$ cat src/rtl/popcount21_ternary_seq_if.sv
// popcount21_ternary_seq_if: config, chunk, shared-popcount and result signals of the ternary neuron
interface popcount21_ternary_seq_if #(parameter int ACC_W = 9);
   logic                    cfg_we;
   logic signed [ACC_W-1:0] cfg_thr_hi;
   logic signed [ACC_W-1:0] cfg_thr_lo;
   logic                    in_valid;
   logic                    in_ready;
   logic [20:0]             in_pos;
   logic [20:0]             in_neg;
   logic                    in_last;
   logic [20:0]             pc_operand;
   logic [4:0]              pc_result;
   logic                    out_valid;
   logic                    out_ready;
   logic signed [ACC_W-1:0] out_sum;
   logic [1:0]              out_act;
   logic                    out_ovf;
   modport master (
      output cfg_we, cfg_thr_hi, cfg_thr_lo, in_valid, in_pos, in_neg, in_last, pc_result, out_ready,
      input  in_ready, pc_operand, out_valid, out_sum, out_act, out_ovf
   );
   modport slave (
      input  cfg_we, cfg_thr_hi, cfg_thr_lo, in_valid, in_pos, in_neg, in_last, pc_result, out_ready,
      output in_ready, pc_operand, out_valid, out_sum, out_act, out_ovf
   );
endinterface

$ cat src/rtl/popcount21_ternary_seq.sv
// popcount21_ternary_seq: ternary-weight neuron, one shared popcount21 time-multiplexed over pos/neg words
module popcount21_ternary_seq #(
   parameter int MAX_CHUNKS = 8,
   parameter int ACC_W      = 9
) (
   input logic                         clk,
   input logic                         rst_n,
   popcount21_ternary_seq_if.slave     bus
);
   localparam int CW = $clog2(MAX_CHUNKS + 1);
   typedef enum logic [1:0] {IDLE, POS, NEG, OUT} state_t;
   state_t                  r_state;
   logic signed [ACC_W-1:0] r_acc, r_thr_hi, r_thr_lo;
   logic [CW-1:0]           r_cnt;
   logic                    r_ovf, r_last;
   logic [20:0]             r_pos, r_neg;
   logic signed [ACC_W-1:0] w_pc;
   logic                    w_done;
   assign w_pc   = $signed({{(ACC_W-5){1'b0}}, bus.pc_result});
   assign w_done = r_last || (r_cnt == CW'(MAX_CHUNKS));
   assign bus.in_ready   = (r_state == IDLE);
   assign bus.out_valid  = (r_state == OUT);
   assign bus.out_sum    = r_acc;
   assign bus.out_ovf    = r_ovf;
   assign bus.out_act    = (r_acc >= r_thr_hi) ? 2'b01 : (r_acc <= r_thr_lo) ? 2'b11 : 2'b00;
   assign bus.pc_operand = (r_state == POS) ? r_pos : (r_state == NEG) ? r_neg : 21'd0;
   always_ff @(posedge clk) begin
      if (!rst_n) begin
         r_state  <= IDLE;
         r_acc    <= '0;
         r_cnt    <= '0;
         r_ovf    <= 1'b0;
         r_last   <= 1'b0;
         r_thr_hi <= ACC_W'(1);
         r_thr_lo <= -ACC_W'(1);
         r_pos    <= '0;
         r_neg    <= '0;
      end else begin
         case (r_state)
            IDLE: begin
               // thresholds only change between neurons, never mid-evaluation
               if (bus.cfg_we && r_cnt == '0) begin
                  r_thr_hi <= bus.cfg_thr_hi;
                  r_thr_lo <= bus.cfg_thr_lo;
               end
               if (bus.in_valid) begin
                  r_pos   <= bus.in_pos;
                  r_neg   <= bus.in_neg;
                  r_last  <= bus.in_last;
                  r_cnt   <= r_cnt + 1'b1;
                  r_state <= POS;
               end
            end
            POS: begin
               r_acc   <= r_acc + w_pc;
               r_state <= NEG;
            end
            NEG: begin
               r_acc   <= r_acc - w_pc;
               r_ovf   <= w_done && !r_last;
               r_state <= w_done ? OUT : IDLE;
            end
            OUT: begin
               if (bus.out_ready) begin
                  r_acc   <= '0;
                  r_cnt   <= '0;
                  r_ovf   <= 1'b0;
                  r_state <= IDLE;
               end
            end
            default: r_state <= IDLE;
         endcase
      end
   end
endmodule

$ cat src/flat_wrapper.sv
// flat-port wrapper written by rule: the top's interface ports become plain ports
module popcount21_ternary_seq_flat 
#(
   parameter int MAX_CHUNKS = 8,
   parameter int ACC_W      = 9
)
  (clk, rst_n, bus_cfg_we, bus_cfg_thr_hi, bus_cfg_thr_lo, bus_in_valid, bus_in_pos, bus_in_neg, bus_in_last, bus_pc_result, bus_out_ready, bus_in_ready, bus_pc_operand, bus_out_valid, bus_out_sum, bus_out_act, bus_out_ovf);
  popcount21_ternary_seq_if #(.ACC_W(ACC_W)) bus_i ();
  input logic clk;
  input logic rst_n;
  input wire logic [$bits(bus_i.cfg_we)-1:0] bus_cfg_we;
  input wire logic [$bits(bus_i.cfg_thr_hi)-1:0] bus_cfg_thr_hi;
  input wire logic [$bits(bus_i.cfg_thr_lo)-1:0] bus_cfg_thr_lo;
  input wire logic [$bits(bus_i.in_valid)-1:0] bus_in_valid;
  input wire logic [$bits(bus_i.in_pos)-1:0] bus_in_pos;
  input wire logic [$bits(bus_i.in_neg)-1:0] bus_in_neg;
  input wire logic [$bits(bus_i.in_last)-1:0] bus_in_last;
  input wire logic [$bits(bus_i.pc_result)-1:0] bus_pc_result;
  input wire logic [$bits(bus_i.out_ready)-1:0] bus_out_ready;
  output wire logic [$bits(bus_i.in_ready)-1:0] bus_in_ready;
  output wire logic [$bits(bus_i.pc_operand)-1:0] bus_pc_operand;
  output wire logic [$bits(bus_i.out_valid)-1:0] bus_out_valid;
  output wire logic [$bits(bus_i.out_sum)-1:0] bus_out_sum;
  output wire logic [$bits(bus_i.out_act)-1:0] bus_out_act;
  output wire logic [$bits(bus_i.out_ovf)-1:0] bus_out_ovf;
  assign bus_i.cfg_we = bus_cfg_we;
  assign bus_i.cfg_thr_hi = bus_cfg_thr_hi;
  assign bus_i.cfg_thr_lo = bus_cfg_thr_lo;
  assign bus_i.in_valid = bus_in_valid;
  assign bus_i.in_pos = bus_in_pos;
  assign bus_i.in_neg = bus_in_neg;
  assign bus_i.in_last = bus_in_last;
  assign bus_i.pc_result = bus_pc_result;
  assign bus_i.out_ready = bus_out_ready;
  assign bus_in_ready = bus_i.in_ready;
  assign bus_pc_operand = bus_i.pc_operand;
  assign bus_out_valid = bus_i.out_valid;
  assign bus_out_sum = bus_i.out_sum;
  assign bus_out_act = bus_i.out_act;
  assign bus_out_ovf = bus_i.out_ovf;
  popcount21_ternary_seq #(.MAX_CHUNKS(MAX_CHUNKS), .ACC_W(ACC_W)) u_core (.clk(clk), .rst_n(rst_n), .bus(bus_i));
endmodule
$ cat config.mk
export PLATFORM = ihp-sg13g2
export DESIGN_NAME = popcount21_ternary_seq_flat
export DESIGN_NICKNAME = d
export VERILOG_FILES = /design/src/rtl/popcount21_ternary_seq_if.sv /design/src/rtl/popcount21_ternary_seq.sv /design/src/flat_wrapper.sv
export SDC_FILE = /design/constraint.sdc
export NUM_CORES = 1
export LEC_CHECK = 0
export BUFFER_PORTS_ARGS = -buffer_cell sg13g2_buf_2
export CAP_MARGIN = 15
export CORE_MARGIN = 20
export CORE_UTILIZATION = 50
export CTS_CLUSTER_DIAMETER = 80
export DETAILED_ROUTE_END_ITERATION = 10
export HOLD_SLACK_MARGIN = 0.15
export PLACE_DENSITY = 0.84
export SYNTH_ARGS = -nofsm -noshare
export SYNTH_HDL_FRONTEND = slang
export SYNTH_SLANG_ARGS = --single-unit
$ cat constraint.sdc
create_clock -name clk -period 4.2 [get_ports clk]
set_input_delay 0.63 -clock clk [delete_from_list [all_inputs] [get_ports clk]]
set_output_delay 0.63 -clock clk [all_outputs]
set_load 0.03 [all_outputs]
==> run summary, run 1 <==
status: finished, violations left
failing checks: max-fanout violations
commonest cells after routing, fill and taps aside: 140 x nand2_1, 105 x buf_2, 77 x dfrbpq_1, 77 x tiehi, 76 x a21oi_1
Final Net Count: 830
Max clock buf depth: 2
latest clock arrival within the worst-skew pair: 0.33 ns
commonest non-fill, non-tap cell in the layout: nand2_1
vias in the first global route: 4,346
reg-to-reg startpoint: u_core.r_state[1]$_SDFFE_PN0P_
RSZ-0062 raised after global routing: false
total number of vias: 4,325
Max-Cap Viols: 0
storage element area: 0.003772 sq mm
final setup vio count: 0
n_taps: 0
Reg2Reg Depth: 10
Worst slew margin: 0.8544
PwrDens: 183.1 mW/mm^2
crit-path max FO: 7
FILL cells: 795
wire per inst: 22.49 um
CP most frequent cell: a221oi_1
hold endpoint: u_core.r_pos[20]$_SDFFE_PN0P_
Worst Hold Class: flop to flop
clock-pin slew on the worst setup and hold paths: 0.03 ns
final period utilization: 0.5607
Cell Rows: 32
slowest stage delay, CP: 0.24 ns
drt initial violations: 251
first-pass detailed-route iteration total: 4
Post-Place Cell Area: 0.009373 sq mm
Worst EP arrival: 1.73 ns
Antenna Cells: 0
number of antenna violations at the first check in global routing: 0
largest net degree at the start of global routing: 17
Syn Area/Cell: 14.15 sq um
total global-route track usage: 0.08479
pre-CTS WS: 1.928 ns
Setup crit start kind: flop
vias per cell: 5.691
slowest CP cell: dfrbpq_1
chip width: 165.7 um
filler-free cell count of the finished design: 760
max-slew violations: 0
share of layout cells above drive strength 1: 0.1658
Post-Synthesis Cells: 558
flop2flop setup slack: 2.15 ns
number of CTS-inserted buffers: 17
nature of the critical path endpoint: output port
Cell variety after synth: 32
min Tclk post-route: 2.355 ns
sequential fraction of the synthesis area: 0.4779
Synth warnings: 1
CTS root buf: buf_4
Overflow after GRT: 0
worst setup margin: 1.845 ns
post-route ant nets: 0
DRC errors left: 0
full die area: 0.02744 sq mm
Final TNS setup: 0 ns
routed wire length: 17.10 mm
Core ar.: 0.01515 sq mm
Slew @ Worst Pin: 0.3652 ns
required time of the critical path: 3.57 ns
Die H: 165.7 um
Initial Utilization: 0.5210
kind of critical path: flop to output port
Reg-to-Reg End: u_core.bus.out_sum[7]$_SDFFE_PN0P_
Yosys reg bits: 77
H-tree level count: 4
Fin. Hold Viols: 0
cell count after placement: 740
Final Skew: 0.005159 ns
area of the multi-input gates: 0.003563 sq mm
io pins: 106
min-delay src: u_core.r_pos[20]$_SDFFE_PN0P_
Static Leak: 382.8 nW
I/O Buffers: 105
Clock Sinks: 77
post-DP HPWL: 14.04 mm
maximum clock rate: 0.4246 GHz
Synth Cell Area: 0.007894 sq mm
cts hold-fix bufs: 0
postcts setup bufs: 0
first-pass GRT wire length: 27.45 mm
Area Overhead vs Synth: 23.90%
post-route cell area: 0.009781 sq mm
CP cell instances: inv_1 > a22oi_1 > o21ai_1 > nand2_1 > a221oi_1 > a221oi_1 > nor4_1 > or2_1 > and2_1 > buf_2
WHS Path Cells: 2
RePlAce Congestion: 0.5460
CTS tree: done
maximum VDD drop: 0.003894 V
CP startpoint: u_core.bus.out_sum[0]$_SDFFE_PN0P_
CTS resizes: 0
max-fanout violation count: 1
[routing by layer]
layer	track usage	routed length [um]	vias up
Metal1	-	-	2257
Metal2	0.2358	9625	1928
Metal3	0.1173	6780	140
Metal4	0.0006519	690	0
Metal5	0	0	-
[metrics by stage]
| stage | power, mW | utilization | hold slack [ns] |
|---|---|---|---|
| after floorplan | 1.237 | - | 0.2776 |
| after global placement | 1.307 | 0.6185 | 0.2872 |
| after detailed placement | 1.319 | 0.6185 | 0.2921 |
| after CTS | 1.800 | 0.6455 | 0.3011 |
| after global routing | 1.860 | 0.6455 | 0.3170 |
| final | 1.791 | 0.6455 | 0.2993 |
[Yosys cell counts, drive strengths merged]
cell type  instances  area share
a21o               6      0.0097
a21oi             76       0.087
a221oi             7       0.013
a22oi             32       0.044
and2               7      0.0080
and3               3      0.0048
and4               1      0.0018
buf               40       0.041
dfrbpq            77        0.48
inv               42       0.029
mux2               4      0.0092
nand2            140        0.13
nand2b            11       0.013
nand3             19       0.022
nand4              4      0.0055
nor2              32       0.030
nor2b              4      0.0051
nor3               8      0.0092
nor4               4      0.0055
o21ai             25       0.029
or2                2      0.0023
or3                2      0.0032
tiehi              1     0.00092
xnor2             10       0.018
xor2               1      0.0018
[sequential cells by signal, indices dropped and copies added (netlist names)]
name,cells
u_core.r_thr_lo,9
u_core.r_state,2
u_core.r_last,1
u_core.bus.out_sum,9
u_core.r_neg,21
u_core.bus.out_ovf,1
u_core.r_cnt,4
u_core.r_pos,21
u_core.r_thr_hi,9
[worst max path at each step]
| stage | endpoint | slack [ns] |
|---|---|---|
| floorplan | u_core.bus.out_sum[6]$_SDFFE_PN0P_ | 2.14 |
| CTS | bus_out_act[1] | 1.82 |
| global placement | u_core.bus.out_sum[8]$_SDFFE_PN0P_ | 2.02 |
| global route | bus_out_act[1] | 1.63 |
| finish | bus_out_act[1] | 1.84 |
| detailed placement | u_core.bus.out_sum[7]$_SDFFE_PN0P_ | 1.93 |
[critical path: cells and delay by family, from the launching register on]
kind / cells / cell delay [ns]
compound gates: 4 / 0.45
buf+inv: 2 / 0.27
flops: 1 / 0.24
simple gates: 4 / 0.43
[cell families after synthesis]
family          synth area share
xor+xnor                 0.02023
compound gates            0.1826
other cells            0.0009195
mux                     0.009195
buf+inv                  0.06988
flops                     0.4779
simple gates              0.2393
[power breakdown]
part | switching (mW) | internal, mW | total, mW
Combinational | 0.149 | 0.0907 | 0.240
Clock | 0.189 | 0.289 | 0.478
Sequential | 0.0256 | 1.05 | 1.07
Total | 0.364 | 1.43 | 1.79
[layout make-up]
type	instances	area share
Clock buffer	17	0.04007
Clock inverter	3	0.001669
Timing Repair Buffer	146	0.1278
Multi-Input combinational cell	398	0.3643
Sequential cell	77	0.3856
Tie cell	77	0.05713
Inverter	42	0.02337
No activity file was read; power rests on OpenSTA's default activity.
==> run 2: changes to the inputs <==
--- a/config.mk
+++ b/config.mk
@@ -5,14 +5,15 @@
 export SDC_FILE = /design/constraint.sdc
 export NUM_CORES = 1
 export LEC_CHECK = 0
+export ABC_AREA = 1
 export BUFFER_PORTS_ARGS = -buffer_cell sg13g2_buf_2
 export CAP_MARGIN = 15
 export CORE_MARGIN = 20
-export CORE_UTILIZATION = 50
+export CORE_UTILIZATION = 49
 export CTS_CLUSTER_DIAMETER = 80
 export DETAILED_ROUTE_END_ITERATION = 10
 export HOLD_SLACK_MARGIN = 0.15
-export PLACE_DENSITY = 0.84
+export PLACE_DENSITY = 0.87
 export SYNTH_ARGS = -nofsm -noshare
 export SYNTH_HDL_FRONTEND = slang
 export SYNTH_SLANG_ARGS = --single-unit
==> constraint.sdc (replaced) <==
create_clock -name clk -period 2.1 [get_ports clk]
set_input_delay 0.315 -clock clk [delete_from_list [all_inputs] [get_ports clk]]
set_output_delay 0.315 -clock clk [all_outputs]
set_load 0.03 [all_outputs]
==> run summary, run 2 <==
status: finished, violations left
failing checks: max-fanout violations
total global-route track usage: 0.08452
Area contributors post-synth: dfrbpq_1 51%, o21ai_1 12%, a21oi_1 9.3%, inv_1 6.8%, nand2_1 5.6%
I/O Buffers: 105
drt initial violations: 235
postcts setup bufs: 0
Setup crit start kind: flop
max-fanout violation count: 1
Antenna Cells: 0
n_taps: 0
required time of the critical path: 1.78 ns
Max clock buf depth: 2
Synth area leader: dfrbpq_1
number of antenna violations at the first check in global routing: 0
Synth Cell Area: 0.007397 sq mm
Syn Area/Cell: 14.25 sq um
commonest non-fill, non-tap cell in the layout: buf_2
kind of critical path: flop to output port
vias in the first global route: 4,068
RSZ-0062 raised after global routing: false
Cell Rows: 31
Worst slew margin: 0.8471
Initial Utilization: 0.5157
Top Usage Layer GRT: Metal2
number of CTS-inserted buffers: 17
total number of vias: 4,023
max-slew violations: 0
crit-path max FO: 5
Worst EP arrival: 1.53 ns
Worst Hold Class: input port to flop
routed wire length: 16.35 mm
slowest CP cell: dfrbpq_1
slowest stage delay, CP: 0.22 ns
PwrDens: 401.7 mW/mm^2
Die H: 162.9 um
CTS root buf: buf_4
CP cell instances: inv_1 > nor2_1 > o21ai_1 > nand3_1 > nand3_1 > nand2_1 > a221oi_1 > nand3b_1 > o21ai_1 > nor2_1 > buf_2
vias per cell: 5.393
biggest regs: u_core.r_neg: 21 flops, u_core.r_pos: 21 flops
io pins: 106
maximum clock rate: 0.5431 GHz
Simple-Gate Fraction of Synth Area: 0.1280
Metal3 Usage GRT: 0.1298
post-DP HPWL: 13.13 mm
sequential fraction of the synthesis area: 0.5100
Slew @ Worst Pin: 0.3834 ns
logic gate share of total power: 0.171
latest clock arrival within the worst-skew pair: 0.34 ns
Cell variety after synth: 27
reg-to-reg startpoint: u_core.r_state[1]$_SDFFE_PN0P_
Synth warnings: 1
CTS tree: done
Core ar.: 0.01434 sq mm
most frequent cells after synthesis: 96 x o21ai_1, 92 x inv_1, 77 x dfrbpq_1, 76 x a21oi_1, 57 x nand2_1
total power: 3.881 mW
CP startpoint: u_core.bus.out_sum[1]$_SDFFE_PN0P_
CTS resizes: 0
min Tclk post-route: 1.841 ns
final setup vio count: 0
Metal2 capacity usage during global routing: 0.2160
xor/xnor share of the synthesized area: 0.01374
Overflow after GRT: 0
cell-internal power: 3.002 mW
cts hold-fix bufs: 20
compound-gate portion of the synthesized area: 0.2452
ys flop type: dfrbpq_1
switch share: 0.2264
P_sw: 0.8787 mW
Sequential Power Share: 0.580
RePlAce Congestion: 0.5573
commonest cells after routing, fill and taps aside: 105 x buf_2, 96 x o21ai_1, 95 x inv_1
post-route ant nets: 0
largest net degree at the start of global routing: 17
Final Skew: 0.006469 ns
post-synth top area share: 0.5100
wire per inst: 21.91 um
Final Net Count: 816
first-pass detailed-route iteration total: 4
Metal4 capacity usage during global routing: 0.002764
DRC errors left: 0
Final TNS setup: 0 ns
largest family of logic cells by synthesized area: compound AO/OA/AOI/OAI gates
clock power share: 0.249
Clock Sinks: 77
Post-Synthesis Cells: 519
Area Overhead vs Synth: 30.61%
min-delay src: bus_in_pos[16]
maximum VDD drop: 0.008285 V
most frequent cell after synthesis: o21ai_1
full die area: 0.02653 sq mm
final period utilization: 0.8768
first-pass GRT wire length: 25.36 mm
Static Leak: 349.7 nW
H-tree level count: 4
share of layout cells above drive strength 1: 0.1836
Fin. Hold Viols: 0
chip width: 162.9 um
Yosys reg bits: 77
clock-pin slew on the worst setup and hold paths: 0.03 ns
Max-Cap Viols: 0
nature of the critical path endpoint: output port
post-synthesis mux area share: 0
-- run 2: cell types whose count changed after synthesis, sizes merged, moves of 11 or more --
cell / change
nand2: -76
o21ai: +71
inv: +55
a22oi: -20
buf: -13
nor2: -11
-- run 2: logic make-up after synthesis --
group	after synthesis
simple gates	117
other cells	1
buf+inv	124
compound gates	193
xor+xnor	7
flops	77
-- run 2: metal layers --
| metal | routed length [um] | share of wire |
|---|---|---|
| Metal4 | 551 | 0.034 |
| Metal2 | 8633 | 0.53 |
| Metal3 | 7162 | 0.44 |
| Metal5 | 0 | 0 |
-- run 2: final timing paths --
check | end | slack, ns | cells past startpoint
max | bus_out_act[1] | 0.26 | 11
max reg2reg | u_core.bus.out_sum[7]$_SDFFE_PN0P_ | 0.39 | 13
min reg2reg | u_core.r_neg[18]$_SDFFE_PN0P_ | 0.30 | 2
min | u_core.r_pos[16]$_SDFFE_PN0P_ | 0.18 | 3
-- run 2: power by group through the flow --
| stage | Combinational, mW | Clock [mW] | Sequential, mW |
|---|---|---|---|
| floorplan | 0.419 | 0 | 2.26 |
| global placement | 0.605 | 0 | 2.26 |
| detailed placement | 0.634 | 0 | 2.27 |
| CTS | 0.661 | 0.992 | 2.25 |
| global route | 0.740 | 1.05 | 2.26 |
| finish | 0.663 | 0.966 | 2.25 |
-- run 2: worst max-delay path: cells and delay by family, from the launching register on --
family	cells	cell delay, ns
buf+inv	2	0.23
compound gates	3	0.32
simple gates	6	0.44
flops	1	0.22
-- run 2: through the flow --
stage                     worst slack [ns]  cell area, sq um    util  hold WS [ns]  std cells
after CTS                           0.2493              9662  0.6736        0.1642        746
final                               0.2587              9662  0.6736        0.1792        746
after detailed placement            0.3698              8927  0.6224        0.2878        706
after global placement              0.4914              8927  0.6224        0.2806        706
after floorplan                     0.6559              7949       -        0.2713        595
after global routing               0.06045              9662  0.6736        0.1547        746
-- run 2: layout make-up --
| class | count | area (sq um) |
|---|---|---|
| flip-flops and latches | 77 | 3772 |
| clock buffers | 17 | 391.9 |
| tie cells | 77 | 558.8 |
| clock inverters | 3 | 16.33 |
| inverters | 97 | 540.7 |
| repair buffers | 158 | 1519 |
| multi-input cells | 317 | 2863 |
| fillers | 715 | 4681 |
==> run 3: changes to the inputs <==
--- a/config.mk
+++ b/config.mk
@@ -9,11 +9,11 @@
 export BUFFER_PORTS_ARGS = -buffer_cell sg13g2_buf_2
 export CAP_MARGIN = 15
 export CORE_MARGIN = 20
-export CORE_UTILIZATION = 49
+export CORE_UTILIZATION = 40
 export CTS_CLUSTER_DIAMETER = 80
 export DETAILED_ROUTE_END_ITERATION = 10
 export HOLD_SLACK_MARGIN = 0.15
-export PLACE_DENSITY = 0.87
+export PLACE_DENSITY = 0.74
 export SYNTH_ARGS = -nofsm -noshare
 export SYNTH_HDL_FRONTEND = slang
 export SYNTH_SLANG_ARGS = --single-unit
==> run summary, run 3 (synthesis gave the netlist of run 2 again) <==
FILL cells: 1,047
total number of vias: 3,994
nature of the critical path endpoint: output port
Die H: 176.0 um
Setup crit start kind: flop
drt initial violations: 163
post-route ant nets: 0
min-delay src: bus_in_pos[6]
max-slew violations: 0
maximum clock rate: 0.5438 GHz
clock-pin slew on the worst setup and hold paths: 0.03 ns
Core ar.: 0.01791 sq mm
Area Overhead vs Synth: 30.71%
Overflow after GRT: 0
H-tree level count: 4
Reg-to-Reg End: u_core.bus.out_sum[8]$_SDFFE_PN0P_
Max-Cap Viols: 0
CTS root buf: buf_4
biggest regs: u_core.r_neg: 21 flops, u_core.r_pos: 21 flops
crit-path max FO: 8
hold endpoint: u_core.r_pos[6]$_SDFFE_PN0P_
post-DP HPWL: 13.13 mm
number of antenna violations at the first check in global routing: 0
Final Skew: 0.005172 ns
commonest cells after routing, fill and taps aside: 106 x buf_2, 96 x o21ai_1, 95 x inv_1
PwrDens: 401.9 mW/mm^2
Antenna Cells: 0
io pins: 106
Max clock buf depth: 2
Worst EP arrival: 1.52 ns
final period utilization: 0.8757
Final TNS setup: 0 ns
required time of the critical path: 1.78 ns
Post-Place Cell Area: 0.008950 sq mm
RSZ-0062 raised after global routing: false
Reg2Reg Depth: 14
I/O Buffers: 105
CP startpoint: u_core.r_state[1]$_SDFFE_PN0P_
wire per inst: 21.79 um
min Tclk post-route: 1.839 ns
RePlAce Congestion: 0.5418
flop2flop setup slack: 0.39 ns
latest clock arrival within the worst-skew pair: 0.33 ns
commonest non-fill, non-tap cell in the layout: buf_2
reg-to-reg startpoint: u_core.r_state[1]$_SDFFE_PN0P_
vias in the first global route: 4,014
Worst slew margin: 0.8720
Fin. Hold Viols: 0
Final Net Count: 818
CTS tree: done
Cell Rows: 35
first-pass GRT wire length: 25.43 mm
CTS resizes: 0
n_taps: 0
storage element area: 0.003772 sq mm
Slew @ Worst Pin: 0.3210 ns
postcts setup bufs: 0
total global-route track usage: 0.07157
maximum VDD drop: 0.006386 V
final setup vio count: 0
Initial Utilization: 0.4131
Final Util: 0.5399
number of CTS-inserted buffers: 17
max-fanout violation count: 1
vias per cell: 5.340
Clock Sinks: 77
status: finished, violations left
full die area: 0.03097 sq mm
chip width: 176.0 um
Static Leak: 564.1 nW
WHS Path Cells: 3
share of layout cells above drive strength 1: 0.1845
Hold WS: 0.1729 ns
DRC errors left: 0
largest net degree at the start of global routing: 17
routed wire length: 16.30 mm
area of the multi-input gates: 0.002863 sq mm
first-pass detailed-route iteration total: 4
failing checks: max-fanout violations
kind of critical path: flop to output port
Worst Hold Class: input port to flop
post-route cell area: 0.009669 sq mm
## run 3: changes by cell type in the layout (fill, tap and decap cells not counted), sizes merged
cell,before,now
dlygate4sd3,20,19
buf,155,158
## run 3: area by class of cell
type	instances	share of cell area
inverter	97	0.05592
clock buffer	17	0.04053
tie	77	0.05780
clock inverter	3	0.001689
multi-input combinational	317	0.2961
sequential	77	0.3901
timing repair buffer	160	0.1578
## run 3: worst max path at each step
stage	endpoint	slack (ns)	depth (start not counted)
3_3_place_gp	u_core.bus.out_sum[8]$_SDFFE_PN0P_	0.46	14
5_1_grt	bus_pc_operand[14]	0.13	6
3_5_place_dp	u_core.bus.out_sum[8]$_SDFFE_PN0P_	0.32	14
6_report	bus_pc_operand[15]	0.26	6
2_1_floorplan	bus_out_act[1]	0.66	10
4_1_cts	bus_pc_operand[14]	0.24	6
## run 3: stage by stage
step / power [mW] / cells / setup WS [ns]
after floorplan: 2.683 / 595 / 0.6559
after CTS: 3.917 / 747 / 0.2384
after global placement: 2.884 / 709 / 0.4610
final: 3.885 / 748 / 0.2610
after global routing: 4.063 / 748 / 0.1284
after detailed placement: 2.913 / 709 / 0.3241
## run 3: power by group
part | switching (mW) | internal, mW | total [mW]
registers | 0.0647 | 2.18 | 2.25
logic | 0.429 | 0.241 | 0.670
clock network | 0.389 | 0.577 | 0.966
## run 3: timing repair
| action | CTS | global route |
|---|---|---|
| endpoints found under the hold margin | 18 | 1 |
| endpoints found under the setup margin | 0 | 0 |
| hold buffers | 18 | 1 |
## run 3: worst max-delay path, cell delays in order (launching register included)
cell and delay, ns:
dfrbpq_1 0.23, nand2_2 0.15, buf_1 0.17, buf_1 0.20, buf_1 0.18, o21ai_1 0.12, buf_2 0.14
## run 3: per-layer routing
layer | wire length, um | global-route usage
Metal2 | 8762 | 0.1816
Metal3 | 7194 | 0.1122
Metal4 | 316 | 0.0005868
Metal5 | 29 | 0
